File: config.mk
export PLATFORM = asap7
export DESIGN_NAME = run_detect_sched_flat
export DESIGN_NICKNAME = d
export VERILOG_FILES = /design/src/rtl/run_detect_sched_if.sv /design/src/rtl/run_detect_sched.sv /design/src/flat_wrapper.sv
export SDC_FILE = /design/constraint.sdc
export NUM_CORES = 1
export LEC_CHECK = 0
export BUFFER_PORTS_ARGS = -buffer_cell BUFx2_ASAP7_75t_R
export CORE_MARGIN = 1.5
export CORE_UTILIZATION = 50
export CORNER = WC
export DETAILED_ROUTE_END_ITERATION = 10
export GPL_TIMING_DRIVEN = 0
export PLACE_DENSITY = 0.77
export SYNTH_ARGS = -nofsm -noshare
export SYNTH_HDL_FRONTEND = slang
export SYNTH_SLANG_ARGS = --single-unit
File: constraint.sdc
# times in ps, capacitances in fF
create_clock -name clk -period 580 [get_ports clk]
set_input_delay 29 -clock clk [delete_from_list [all_inputs] [get_ports clk]]
set_output_delay 29 -clock clk [all_outputs]
set_load 5 [all_outputs]
File: src/rtl/run_detect_sched_if.sv
// Bundle between the per-lane bit sources / result collector and the shared
// run-detector scheduler. clk and rst stay outside as plain ports.
interface run_detect_sched_if #(
  parameter int NCH = 4
);
  localparam int CW = $clog2(NCH);

  // Handshake: a bit on lane i transfers on the rising edge where
  // in_valid[i] & in_ready[i] are both 1. in_ready is a combinational one-hot
  // grant and in_valid must not depend on it. out_valid is a one-cycle pulse
  // per consumed bit with no back-pressure.
  logic           en;
  logic [NCH-1:0] in_valid;
  logic [NCH-1:0] in_bit;
  logic [NCH-1:0] in_ready;
  logic [NCH-1:0] clr;
  logic           out_valid;
  logic [CW-1:0]  out_chan;
  logic           out_hit;
  logic [1:0]     out_state;
  logic [CW-1:0]  dbg_ptr;

  modport master (
    output en, in_valid, in_bit, clr,
    input  in_ready, out_valid, out_chan, out_hit, out_state, dbg_ptr
  );

  modport slave (
    input  en, in_valid, in_bit, clr,
    output in_ready, out_valid, out_chan, out_hit, out_state, dbg_ptr
  );
endinterface

File: src/rtl/run_detect_sched.sv
// Round-robin scheduler feeding one granted bit per cycle into a shared
// two-ones run detector, with per-channel saved detector context.
module run_detect_sched #(
  parameter int NCH = 4
) (
  input logic               clk,
  input logic               rst,
  run_detect_sched_if.slave bus
);
  localparam int CW = $clog2(NCH);

  typedef enum logic [1:0] {S0 = 2'd0, S1 = 2'd1, S2 = 2'd2, S3 = 2'd3} det_t;

  det_t           ctx [NCH];
  logic [CW-1:0]  ptr;
  logic           out_valid_q;
  logic [CW-1:0]  out_chan_q;
  logic           out_hit_q;
  det_t           out_state_q;

  logic [NCH-1:0] elig;
  logic [NCH-1:0] grant;
  logic           found;
  logic [CW-1:0]  gidx;
  logic [CW-1:0]  cand;
  det_t           cur;
  det_t           nxt;
  logic           b;

  // Search starts one past the last granted channel, so it gets lowest priority.
  always_comb begin
    elig  = bus.in_valid & ~bus.clr & {NCH{bus.en}};
    found = 1'b0;
    gidx  = '0;
    cand  = '0;
    for (int k = 1; k <= NCH; k++) begin
      cand = CW'((int'(ptr) + k) % NCH);
      if (!found && elig[cand]) begin
        found = 1'b1;
        gidx  = cand;
      end
    end
    grant = found ? (NCH'(1) << gidx) : '0;
  end

  always_comb begin
    cur = ctx[gidx];
    b   = bus.in_bit[gidx];
    nxt = S0;
    if (b) begin
      case (cur)
        S0:      nxt = S1;
        S1:      nxt = S2;
        default: nxt = S3;
      endcase
    end
  end

  always_ff @(posedge clk) begin
    if (rst) begin
      for (int i = 0; i < NCH; i++) ctx[i] <= S0;
      ptr         <= CW'(NCH - 1);
      out_valid_q <= 1'b0;
      out_chan_q  <= '0;
      out_hit_q   <= 1'b0;
      out_state_q <= S0;
    end else begin
      out_valid_q <= found;
      // A cleared channel is never granted the same cycle, so these writes never collide.
      for (int i = 0; i < NCH; i++) begin
        if (bus.clr[i]) ctx[i] <= S0;
      end
      if (found) begin
        ctx[gidx]   <= nxt;
        ptr         <= gidx;
        out_chan_q  <= gidx;
        out_hit_q   <= (cur == S1) && b;
        out_state_q <= nxt;
      end
    end
  end

  assign bus.in_ready  = rst ? '0 : grant;
  assign bus.out_valid = out_valid_q;
  assign bus.out_chan  = out_chan_q;
  assign bus.out_hit   = out_hit_q;
  assign bus.out_state = out_state_q;
  assign bus.dbg_ptr   = ptr;
endmodule

File: src/flat_wrapper.sv
// flat-port wrapper written by rule: the top's interface ports become plain ports
module run_detect_sched_flat 
#(
  parameter int NCH = 4
)
  (clk, rst, bus_en, bus_in_valid, bus_in_bit, bus_clr, bus_in_ready, bus_out_valid, bus_out_chan, bus_out_hit, bus_out_state, bus_dbg_ptr);
  run_detect_sched_if #(.NCH(NCH)) bus_i ();
  input logic clk;
  input logic rst;
  input wire logic [$bits(bus_i.en)-1:0] bus_en;
  input wire logic [$bits(bus_i.in_valid)-1:0] bus_in_valid;
  input wire logic [$bits(bus_i.in_bit)-1:0] bus_in_bit;
  input wire logic [$bits(bus_i.clr)-1:0] bus_clr;
  output wire logic [$bits(bus_i.in_ready)-1:0] bus_in_ready;
  output wire logic [$bits(bus_i.out_valid)-1:0] bus_out_valid;
  output wire logic [$bits(bus_i.out_chan)-1:0] bus_out_chan;
  output wire logic [$bits(bus_i.out_hit)-1:0] bus_out_hit;
  output wire logic [$bits(bus_i.out_state)-1:0] bus_out_state;
  output wire logic [$bits(bus_i.dbg_ptr)-1:0] bus_dbg_ptr;
  assign bus_i.en = bus_en;
  assign bus_i.in_valid = bus_in_valid;
  assign bus_i.in_bit = bus_in_bit;
  assign bus_i.clr = bus_clr;
  assign bus_in_ready = bus_i.in_ready;
  assign bus_out_valid = bus_i.out_valid;
  assign bus_out_chan = bus_i.out_chan;
  assign bus_out_hit = bus_i.out_hit;
  assign bus_out_state = bus_i.out_state;
  assign bus_dbg_ptr = bus_i.dbg_ptr;
  run_detect_sched #(.NCH(NCH)) u_core (.clk(clk), .rst(rst), .bus(bus_i));
endmodule
==> results by group, run 1 <==
Power
  • Power share of the sequential group: 36.4%
  • Power density over the cells: 3750 nW/um2
  • Combinational cell fraction of total power: 49.7%
  • Net switching fraction of the power: 36.9%
  • Switching component of the power: 0.0000307 W
  • Standby leakage power: approximately 290 nW
  • Power Internal: roughly 0.000052 W
  • Max IR drop VDD: 0.00118 V
  • Portion of total power attributed to the clock network: approximately 14%

Detailed routing
  • First-pass DRT Iterations: 3
  • Drt first-iter violations: 39
  • Via density per instance: 6.67
  • Post-route DRC violation count: 0
  • Sum of routed wire length over all layers: 398 um
  • Via total after detailed routing: about 1500
  • Routed wirelength normalized by instance count: between 1.5 and 2 um
  • Number of antenna-violating nets in the routed design: 0

Logic synthesis
  • FF+latch count, synth: 16
  • Main area contributors after synthesis: DFFHQNx1_ASAP7_75t_R (26%), NOR2x1_ASAP7_75t_R (7.3%), AO33x2_ASAP7_75t_R (6.5%)
  • Post-synth top cells: INVx1_ASAP7_75t_R (22), DFFHQNx1_ASAP7_75t_R (16), NOR2x1_ASAP7_75t_R (15)
  • Synthesized net count: 166
  • Async SR Flop Fraction: 0%
  • Cell count after synthesis: 151
  • Number of distinct library cell variants in the gate-level netlist after synthesis: 35
  • Portion of the post-synthesis area used by sequential elements: about a quarter
  • Total standard cell area after synthesis: between 15 and 20 um2
  • Portion of synthesized cell area occupied by the leading cell type: 26.0%
  • Most frequent cell after synthesis: INVx1_ASAP7_75t_R
  • Synth Area per Inst: 0.119 um2
  • YS warnings: 1
  • Cell type with the highest aggregate area in the netlist: DFFHQNx1_ASAP7_75t_R
  • Top flip-flop cell by instance count after synthesis: DFFHQNx1_ASAP7_75t_R

Min path
  • Worst Hold Depth: 2
  • Worst Hold Class: input port to flip-flop

Clock tree
  • CTS tree: done
  • Total number of clock tree sinks: 16
  • Clock Pin Slew Worst Setup and Hold Paths: 41 ps
  • Later-pin clock latency in the skew report: 63 ps
  • Hold bufs inserted after CTS: 0
  • Number of CTS-inserted buffers: 3
  • Clock H-tree levels: 1
  • Clock root buffer: BUFx2_ASAP7_75t_R
  • Maximum buffer depth of the clock tree: 2

Floorplan
  • IO Pins: 27
  • Core region area: roughly 34 um2
  • Placement row count: 21
  • Overall die area: 80.9 um2
  • Die width: 9.00 um
  • Initial Utilization: 53.4%
  • Die boundary height: 9.00 um

Finish
  • Share of the core filled with cells in the final layout: between 60% and 70%
  • Final layout net count: 205
  • Synth-to-Final Area Change: 23.5%
  • Multi-input logic area: around 11 um2
  • Layout cell share with drive strength beyond 1: between 40% and 50%
  • Non-filler instance count after layout: 230
  • Number of diodes added for antenna fixing: 0
  • FF+latch area: 4.67 um2
  • Fill cell total of the finished layout: 199

Critical path
  • Required time at the worst-slack endpoint: 648 ps
  • Slack of the worst reg-to-reg path: 8 ps
  • Register-to-Register Path Depth: 9
  • R2R Path Start: u_core.bus.dbg_ptr[0]
  • Start-to-end type of the worst setup path: flip-flop to flip-flop
  • CP Capture Point: u_core.bus.out_state[1]
  • Reg-to-Reg End: u_core.bus.out_state[1]
  • Signal arrival time at the worst endpoint: 640 ps
  • Crit path from: u_core.bus.dbg_ptr[0]
  • Kind of start point of the critical path: flip-flop
  • Critical Path End Type: flip-flop
  • Largest fanout of any net on the critical path: 7

STA
  • WHS: 3.28 ps
  • Setup tns final: 0 ps
  • Endpoints failing hold: 0
  • Period Utilization, post-route: 98.7%
  • Final setup violating endpoints: 0
  • Setup skew after layout: 4.82 ps
  • Max Fclk: about 1700 MHz
  • Slew margin rel.: 74.9%
  • Worst-Margin Slew: 80.3 ps
  • Worst Slack Setup Final: 7.59 ps
  • Final Max Slew Viols: 0
  • Final Critical Period: approximately 570 ps

Outcome
  • Run status: finished, final reports clean

GRT
  • Global-route wire length before repair: ~630 um
  • Aggregate global routing overflow: 0
  • Pin count of the biggest net entering global routing: 11
  • Via count of the first global-routing pass: 1475
  • GRT Resource Usage Total: 6.00%

Placed design
  • Number of instances in the placed design: roughly 220
  • Number of buffers added on ports: 24
  • DP Wirelength: 319 um
  • Placer's final routability congestion estimate: 0.492
  • Worst slack at placement: -35.3 ps

Run
  • Count of maximum capacitance violations: 0
power groups by stage:
stage | registers (W) | logic (W) | clock network (W)
after global placement | 0.0000314 | 0.0000368 | 0
after floorplan | 0.0000312 | 0.0000307 | 0
after global routing | 0.0000304 | 0.0000427 | 0.0000127
after detailed placement | 0.0000314 | 0.0000373 | 0
final | 0.0000303 | 0.0000414 | 0.0000116
after CTS | 0.0000303 | 0.0000396 | 0.0000117
layer usage:
metal | share of wire [%] | GRT usage [%] | routed length [um] | up-vias
M7 | 0 | 0 | 0 | -
M6 | 0 | 0 | 0 | 0
M5 | 3.8 | 1.51 | 15 | 0
M4 | 11 | 2.76 | 45 | 18
M3 | 51 | 13.4 | 202 | 94
M2 | 34 | 11.3 | 135 | 809
M1 | - | - | - | 613
layout by cell type (no fill, tap or decap), drive strengths merged, types with 2 or more instances in the layout:
cell type   n
DFFHQN     16
OA21        9
NOR2       15
AO221       2
OR4         3
OA211       7
AND3        7
AO33        8
OAI21       4
AND4        3
INV        24
BUF        45
AND2        9
NAND2      12
OR3         5
NAND3       3
AO32        2
AO21        3
OR2         4
AOI221      2
final cells by class:
type,instances,share of cell area [%]
Buffer,8,4.60
Clock buffer,3,0.985
Inverter,24,4.99
Multi-Input combinational cell,103,50.9
Sequential cell,16,21.0
Tap cell,42,5.52
Timing Repair Buffer,34,12.0
worst max-delay path, cell delays in order (launching register included):
cell and delay [ps]:
DFFHQNx1_ASAP7_75t_R 95, BUFx6f_ASAP7_75t_R 41, OR4x1_ASAP7_75t_R 68, AND2x4_ASAP7_75t_R 38, OA211x2_ASAP7_75t_R 56, AO221x2_ASAP7_75t_R 63
OA211x2_ASAP7_75t_R 61, OR4x1_ASAP7_75t_R 75, AO32x1_ASAP7_75t_R 51, BUFx3_ASAP7_75t_R 27
cell families (layout without fill, tap and decap cells):
family / count (synthesis) / count (layout) / synth area share, %
AO/OA/AOI/OAI: 42 / 42 / 29.9
AND/OR/NAND/NOR: 61 / 61 / 32.6
buffers and inverters: 32 / 69 / 11.5
flip-flops: 16 / 16 / 26.0
stage by stage:
| step | cell area [um2] | power, W |
|---|---|---|
| after floorplan | 18.0 | 0.0000619 |
| after global placement | 21.0 | 0.0000682 |
| after detailed placement | 21.0 | 0.0000687 |
| after CTS | 21.8 | 0.0000816 |
| after global routing | 22.2 | 0.0000859 |
| final | 22.2 | 0.0000834 |
how the worst min path moves through the flow:
stage / startpoint / end / slack, ps
after floorplan: bus_clr[0] / u_core.ctx[0][0] / 60
after global placement: rst / u_core.bus.out_valid / 77
after detailed placement: rst / u_core.bus.out_valid / 78
after CTS: rst / u_core.bus.out_valid / 3
after global routing: rst / u_core.bus.out_valid / 2
final: rst / u_core.bus.out_valid / 3
flip-flops by register name, indices dropped and copies added, names as in the netlist:
name,cells
u_core.bus.out_hit,1
u_core.bus.out_state,2
u_core.bus.dbg_ptr,2
u_core.bus.out_chan,2
u_core.ctx,8
u_core.bus.out_valid,1
repair_timing:
item                                    4_1_cts  5_1_grt
pin swaps                                     3        9
setup buffers                                 7        3
endpoints found under the setup margin       10       10
resized for setup                             1        5
No activity file was read; power rests on OpenSTA's default activity.
==> run 2, diff against run 1 <==
CORE_UTILIZATION = 55   (was 50)
PLACE_DENSITY = 0.8   (was 0.77)
clock period = 606 ps   (was 580 ps; I/O delays follow)
==> run 2 against run 1 <==
- register-to-register slack better by 4 ps
- critical path depth up 1
- design area down 1.5%
- clock-buffer cell count up 1
- core utilization up 5.5 points
- sequential cell count unchanged
- fmax down 3.7%
- clock power up 22%
- clock skew up 0.95 ps
- power down 2.8%
- critical endpoint unchanged
- largest cell class unchanged
==> results by group, run 2 (synthesized netlist as in run 1, its figures left out) <==
Critical path
  • Crit-path max cell delay: 95 ps (about the same)
  • Series of cell instances along the critical path: BUFx2 > NAND2x1 > OR3x2 > AND2x4 > OA211x2 > AO221x2 > OA211x2 > OR4x1 > AO32x1 > BUFx3
  • Largest fanout of any net on the critical path: 5 (-2)
  • Required time at the worst-slack endpoint: 672 ps (+24 ps)
  • Start-to-end type of the worst setup path: flip-flop to flip-flop
  • Kind of start point of the critical path: flip-flop
  • Critical Path End Type: flip-flop
  • Cell type group with the largest total delay on the critical path: compound AO/OA/AOI/OAI gates
  • Crit path max-delay cell type: DFFHQNx1_ASAP7_75t_R
  • Total buffers and inverters traversed by the critical path: 2 (unchanged)
  • Slack of the worst reg-to-reg path: 12 ps (+4 ps)
  • Most Frequent Cell on Critical Path: OA211x2_ASAP7_75t_R
  • R2R Path Start: u_core.bus.dbg_ptr[0]
  • Reg-to-Reg End: u_core.bus.out_state[1]
  • Register-to-Register Path Depth: 10 (+1)
  • Signal arrival time at the worst endpoint: 660 ps (+20 ps)

Detailed routing
  • Number of antenna-violating nets in the routed design: 0 (unchanged)
  • First-pass DRT Iterations: 4 (+1)
  • Drt first-iter violations: 67 (+72%)
  • Routed wirelength normalized by instance count: 1.65 um (-4.9%)
  • Via total after detailed routing: 1490 (-2.9%)
  • Post-route DRC violation count: 0 (unchanged)
  • Via density per instance: 6.59 (-1.1%)
  • Sum of routed wire length over all layers: 372 um (-6.5%)

Placed design
  • Placed Instance Area: 20.9 um2 (-0.28%)
  • DP Wirelength: 310 um (-2.6%)
  • Placer's final routability congestion estimate: 0.524 (+6.4%)
  • Number of buffers added on ports: 24 (unchanged)

STA
  • Endpoints failing hold: 0 (unchanged)
  • Final setup violating endpoints: 0 (unchanged)
  • WHS: 12.6 ps (+9.28 ps)
  • Slew margin rel.: 76.0% (+1.1 points)
  • Setup skew after layout: 5.76 ps (+0.945 ps)
  • Max Fclk: 1680 MHz (-3.7%)
  • Setup repair after global routing missed its margin: false
  • Worst-Margin Slew: 76.8 ps (-3.56 ps)
  • Final Max Slew Viols: 0 (unchanged)
  • Final Critical Period: 594 ps (+21.9 ps)
  • Period Utilization, post-route: 98.1% (-0.61 points)

Clock tree
  • CTS tree: done
  • Clock Pin Slew Worst Setup and Hold Paths: 46 ps (+4 ps)
  • Number of CTS-inserted buffers: 3 (unchanged)
  • Total number of clock tree sinks: 16 (unchanged)
  • Maximum buffer depth of the clock tree: 2 (unchanged)
  • Clock H-tree levels: 1 (unchanged)
  • Clock root buffer: BUFx2_ASAP7_75t_R
  • Later-pin clock latency in the skew report: 66 ps (+3 ps)

Finish
  • Register bank with the most flops: u_core.ctx
  • Finished layout cell area: 21.9 um2 (-1.5%)
  • Number of diodes added for antenna fixing: 0 (unchanged)
  • Synth-to-Final Area Change: 21.7%
  • Most frequent cells in the layout: BUFx2_ASAP7_75t_R (35), INVx1_ASAP7_75t_R (22), DFFHQNx1_ASAP7_75t_R (16), NOR2x1_ASAP7_75t_R (15), NAND2x1_ASAP7_75t_R (12)
  • Final layout net count: 202 (-1.5%)
  • Most frequent standard cell in the layout excluding fill and tap cells: BUFx2_ASAP7_75t_R
  • Number of flip-flops in the largest register: 8 (unchanged)
  • Layout cell share with drive strength beyond 1: 48.4% (-1.1 points)

GRT
  • Via count of the first global-routing pass: 1426 (-3.3%)
  • Aggregate global routing overflow: 0 (unchanged)
  • Pin count of the biggest net entering global routing: 11 (unchanged)
  • Global-route wire length before repair: 614 um (-3.0%)
  • GRT Resource Usage Total: 5.93% (-0.065 points)

Floorplan
  • Initial Utilization: 58.7% (+5.3 points)
  • Die boundary height: 8.72 um (-3.1%)
  • IO Pins: 27 (unchanged)
  • Overall die area: 76.0 um2 (-6.1%)
  • Placement row count: 20 (-4.8%)
  • Core region area: 30.6 um2 (-9.1%)
  • Die width: 8.72 um (-3.1%)

Power
  • Standby leakage power: 279 nW (-2.6%)
  • Max IR drop VDD: 0.00259 V (+120%)
  • Post-route total power: 0.0000811 W (-2.8%)
  • Power density over the cells: 3710 nW/um2 (-1.3%)

Min path
  • Hold Startpoint: bus_clr[1]
  • Worst Hold Depth: 3 (+1)
  • Worst Hold Class: input port to flip-flop
  • Hold EP: u_core.ctx[1][0]

Outcome
  • Run status: finished, final reports clean

Run
  • Count of maximum capacitance violations: 0 (unchanged)
-- run 2: changes by cell type in the layout (fill, tap and decap cells not counted) --
cell,previous run,this run
BUFx6f_ASAP7_75t_R,5,4
NAND2x1_ASAP7_75t_R,11,12
BUFx4f_ASAP7_75t_R,0,1
NAND2x2_ASAP7_75t_R,1,0
BUFx2_ASAP7_75t_R,34,35
BUFx3_ASAP7_75t_R,5,2
-- run 2: worst min-delay path, stage by stage --
cell and delay, ps:
BUFx2_ASAP7_75t_R 21, NOR2x1_ASAP7_75t_R 15, AO33x2_ASAP7_75t_R 38
-- run 2: metrics by stage --
| step | setup TNS (ps) | instances | util, % | setup slack [ps] |
|---|---|---|---|---|
| after global placement | 0 | 215 | 68.2 | 1.41 |
| after floorplan | 0 | 151 | - | 33.8 |
| after detailed placement | -1.43 | 215 | 68.2 | -1.43 |
| after global routing | 0 | 226 | 71.4 | 3.08 |
| final | 0 | 226 | 71.4 | 11.6 |
| after CTS | 0 | 221 | 69.8 | 2.16 |
-- run 2: worst max-delay path by stage --
stage	from	endpoint	cells after the start
2_1_floorplan	u_core.bus.dbg_ptr[0]	u_core.bus.out_state[1]	9
4_1_cts	u_core.bus.dbg_ptr[0]	u_core.bus.out_state[1]	9
5_1_grt	u_core.bus.dbg_ptr[0]	u_core.bus.out_state[1]	10
3_3_place_gp	u_core.bus.dbg_ptr[0]	u_core.bus.out_state[1]	9
6_report	u_core.bus.dbg_ptr[0]	u_core.bus.out_state[1]	10
3_5_place_dp	u_core.bus.dbg_ptr[0]	u_core.bus.out_state[1]	9
-- run 2: repair_timing --
item,in CTS,in global routing
endpoints found under the hold margin,0,1
pin swaps,1,3
endpoints found under the setup margin,1,1
resized for setup,0,2
hold buffers,0,1
setup buffers,2,4
-- run 2: report_power, final --
group          internal (W)  total [W]  leakage, nW  switching, W
Combinational     0.0000172  0.0000378          232     0.0000204
Sequential        0.0000278  0.0000290         43.0    0.00000117
Clock            0.00000631  0.0000142         4.71    0.00000794
-- run 2: metal layers --
metal	wire (um)	vias to the layer above	part of all wire, %	global-route usage (%)
M7	0	-	0	0
M1	-	608	-	-
M2	139	777	37	12.7
M4	43	12	12	2.70
M5	10	0	2.7	1.83
M3	179	93	48	11.7
M6	0	0	0	0
-- run 2: layout make-up --
type	count	area, um2
Buffer	8	1.02
Clock buffer	4	0.335
Fill cell	164	8.75
Inverter	24	1.11
Multi-Input combinational cell	103	11.2
Sequential cell	16	4.67
Tap cell	40	1.17
Timing Repair Buffer	31	2.33
==> run 3, diff against run 2 <==
CORE_MARGIN = 1   (was 1.5)
==> run 3 against run 2 <==
- fmax fell by 0.45%
- critical path type unchanged
- sequential share of layout area rose by 0.19 points
- clock power about the same
- critical path depth fell by 1
- die area down 22%
==> results by group, run 3 (synthesized netlist as in run 1, its figures left out) <==
Detailed routing
  • First-pass DRT Iterations: 2 (-2)
  • Via density per instance: 6.79 (+3.0%)
  • Post-route DRC violation count: 0 (unchanged)
  • Drt first-iter violations: 57 (-15%)
  • M3 wirelength from detailed routing: 178 um (-0.56%)
  • Via total after detailed routing: 1521 (+2.1%)
  • Number of antenna-violating nets in the routed design: 0 (unchanged)
  • Total length of routed M4 wires: 45 um (+4.7%)
  • Length of routed wiring on M2: 135 um (-2.9%)
  • Sum of routed wire length over all layers: 369 um (-0.81%)
  • Routed wirelength normalized by instance count: 1.65 um (about the same)

GRT
  • Global-route wire length before repair: 579 um (-5.7%)
  • Pin count of the biggest net entering global routing: 11 (unchanged)
  • Aggregate global routing overflow: 0 (unchanged)
  • GRT Resource Usage Total: 7.46% (+1.5 points)
  • Via count of the first global-routing pass: 1370 (-3.9%)

Finish
  • Most frequent standard cell in the layout excluding fill and tap cells: BUFx2_ASAP7_75t_R
  • Layout cell share with drive strength beyond 1: 47.8% (-0.56 points)
  • Number of diodes added for antenna fixing: 0 (unchanged)
  • Most frequent cells in the layout: BUFx2_ASAP7_75t_R (32), INVx1_ASAP7_75t_R (22), DFFHQNx1_ASAP7_75t_R (16), NOR2x1_ASAP7_75t_R (15), NAND2x1_ASAP7_75t_R (12)
  • Synth-to-Final Area Change: 20.6%
  • Register bank with the most flops: u_core.ctx
  • Final layout net count: 200 (-0.99%)
  • Number of flip-flops in the largest register: 8 (unchanged)

Clock tree
  • Total number of clock tree sinks: 16 (unchanged)
  • Later-pin clock latency in the skew report: 66 ps (about the same)
  • Clock Pin Slew Worst Setup and Hold Paths: 47 ps (about the same)
  • Clock H-tree levels: 1 (unchanged)
  • Maximum buffer depth of the clock tree: 2 (unchanged)
  • Number of CTS-inserted buffers: 3 (unchanged)
  • CTS tree: done
  • Hold bufs inserted after CTS: 0 (unchanged)
  • Clock root buffer: BUFx2_ASAP7_75t_R

Floorplan
  • Core region area: 30.6 um2 (unchanged)
  • Placement row count: 20 (unchanged)
  • Die boundary height: 7.72 um (-11%)
  • IO Pins: 27 (unchanged)
  • Overall die area: 59.6 um2 (-22%)
  • Die width: 7.72 um (-11%)
  • Initial Utilization: 58.7% (unchanged)

STA
  • Setup repair after global routing missed its margin: false
  • Setup skew after layout: 5.54 ps (-0.224 ps)
  • Endpoints failing hold: 0 (unchanged)
  • Period Utilization, post-route: 98.5% (+0.44 points)
  • Final Max Slew Viols: 0 (unchanged)
  • Final Critical Period: 597 ps (+2.68 ps)
  • Worst Slack Setup Final: 8.96 ps (-2.68 ps)
  • Slew margin rel.: 45.2% (-31 points)
  • Final setup violating endpoints: 0 (unchanged)
  • Max Fclk: 1670 MHz (-0.45%)
  • Worst-Margin Slew: 175 ps (+98.6 ps)
  • WHS: 1.31 ps (-11.2 ps)

Critical path
  • Register-to-Register Path Depth: 9 (-1)
  • Start-to-end type of the worst setup path: flip-flop to flip-flop
  • Crit path from: u_core.bus.dbg_ptr[0]
  • Largest fanout of any net on the critical path: 5 (unchanged)
  • Required time at the worst-slack endpoint: 673 ps (about the same)
  • R2R Path Start: u_core.bus.dbg_ptr[0]
  • Reg-to-Reg End: u_core.bus.out_state[1]
  • Critical Path End Type: flip-flop
  • Slack of the worst reg-to-reg path: 9 ps (-3 ps)
  • Kind of start point of the critical path: flip-flop
  • Signal arrival time at the worst endpoint: 664 ps (+4 ps)

Power
  • Switching component of the power: 0.0000298 W (+1.2%)
  • Portion of total power attributed to the clock network: 17.8% (+0.2 points)
  • Power density over the cells: 3750 nW/um2 (+1.3%)
  • Power Internal: 0.0000513 W (about the same)
  • Power share of the sequential group: 35.7% (about the same)
  • Max IR drop VDD: 0.00280 V (+8.0%)
  • Standby leakage power: 275 nW (-1.5%)
  • Combinational cell fraction of total power: 46.6% (about the same)
  • Net switching fraction of the power: 36.7% (+0.31 points)
  • Post-route total power: 0.0000814 W (+0.40%)

Min path
  • Hold EP: u_core.bus.out_valid
  • Hold Startpoint: rst
  • Worst Hold Class: input port to flip-flop
  • Worst Hold Depth: 2 (-1)

Placed design
  • Placer's final routability congestion estimate: 0.528 (+0.86%)
  • DP Wirelength: 290 um (-6.4%)
  • Worst slack at placement: -2.27 ps (-0.842 ps)
  • Number of buffers added on ports: 24 (unchanged)

Run
  • Count of maximum capacitance violations: 0 (unchanged)

Outcome
  • Run status: finished, final reports clean
-- run 3: cell types whose count changed in the layout (fill, tap and decap cells not counted), sizes merged --
cell  delta
BUF      -2
-- run 3: power groups by stage --
stage / sequential (W) / clock, W / combinational, W
2_1_floorplan: 0.0000299 / 0 / 0.0000294
3_3_place_gp: 0.0000300 / 0 / 0.0000351
3_5_place_dp: 0.0000300 / 0 / 0.0000356
4_1_cts: 0.0000290 / 0.0000144 / 0.0000367
5_1_grt: 0.0000291 / 0.0000149 / 0.0000392
6_report: 0.0000290 / 0.0000145 / 0.0000379
-- run 3: timing repair --
item / 4_1_cts / 5_1_grt
resized for setup: 1 / 0
pin swaps: 2 / 2
setup endpoints to repair: 1 / 1
setup buffers: 2 / 3
-- run 3: worst max-delay path: stages, from the launching register on --
cell	delay (ps)
DFFHQNx1_ASAP7_75t_R	100
BUFx6f_ASAP7_75t_R	41
OR4x1_ASAP7_75t_R	69
AND2x4_ASAP7_75t_R	41
OA211x2_ASAP7_75t_R	56
AO221x2_ASAP7_75t_R	62
OA211x2_ASAP7_75t_R	63
OR4x1_ASAP7_75t_R	79
AO32x1_ASAP7_75t_R	56
BUFx3_ASAP7_75t_R	27
-- run 3: how the worst max path moves through the flow --
stage	to	slack, ps	depth (start not counted)
3_3_place_gp	u_core.bus.out_state[1]	1	9
4_1_cts	u_core.bus.out_state[1]	1	9
5_1_grt	u_core.bus.out_state[1]	2	9
2_1_floorplan	u_core.bus.out_state[1]	34	9
6_report	u_core.bus.out_state[1]	9	9
3_5_place_dp	u_core.bus.out_state[1]	-2	9
-- run 3: metal layers --
layer / track usage (%) / part of all wire (%) / up-vias
M1: - / - / 604
M2: 16.0 / 37 / 803
M3: 15.2 / 48 / 102
M4: 3.08 / 12 / 12
M5: 2.07 / 2.4 / 0
M6: 0 / 0 / 0
M7: 0 / 0 / -
-- run 3: per-stage QoR --
step / util, % / setup TNS [ps] / area, um2 / instances
3_3_place_gp: 68.2 / 0 / 20.9 / 215
2_1_floorplan: - / 0 / 18.0 / 151
5_1_grt: 70.8 / 0 / 21.7 / 224
4_1_cts: 70.0 / 0 / 21.4 / 221
3_5_place_dp: 68.2 / -2.27 / 20.9 / 215
6_report: 70.8 / 0 / 21.7 / 224
-- run 3: layout make-up --
| cell class | instances | area (um2) |
|---|---|---|
| Multi-Input combinational cell | 103 | 11.2 |
| Fill cell | 170 | 8.94 |
| Sequential cell | 16 | 4.67 |
| Timing Repair Buffer | 29 | 2.14 |
| Tap cell | 40 | 1.17 |
| Inverter | 24 | 1.11 |
| Buffer | 8 | 1.02 |
| Clock buffer | 4 | 0.335 |
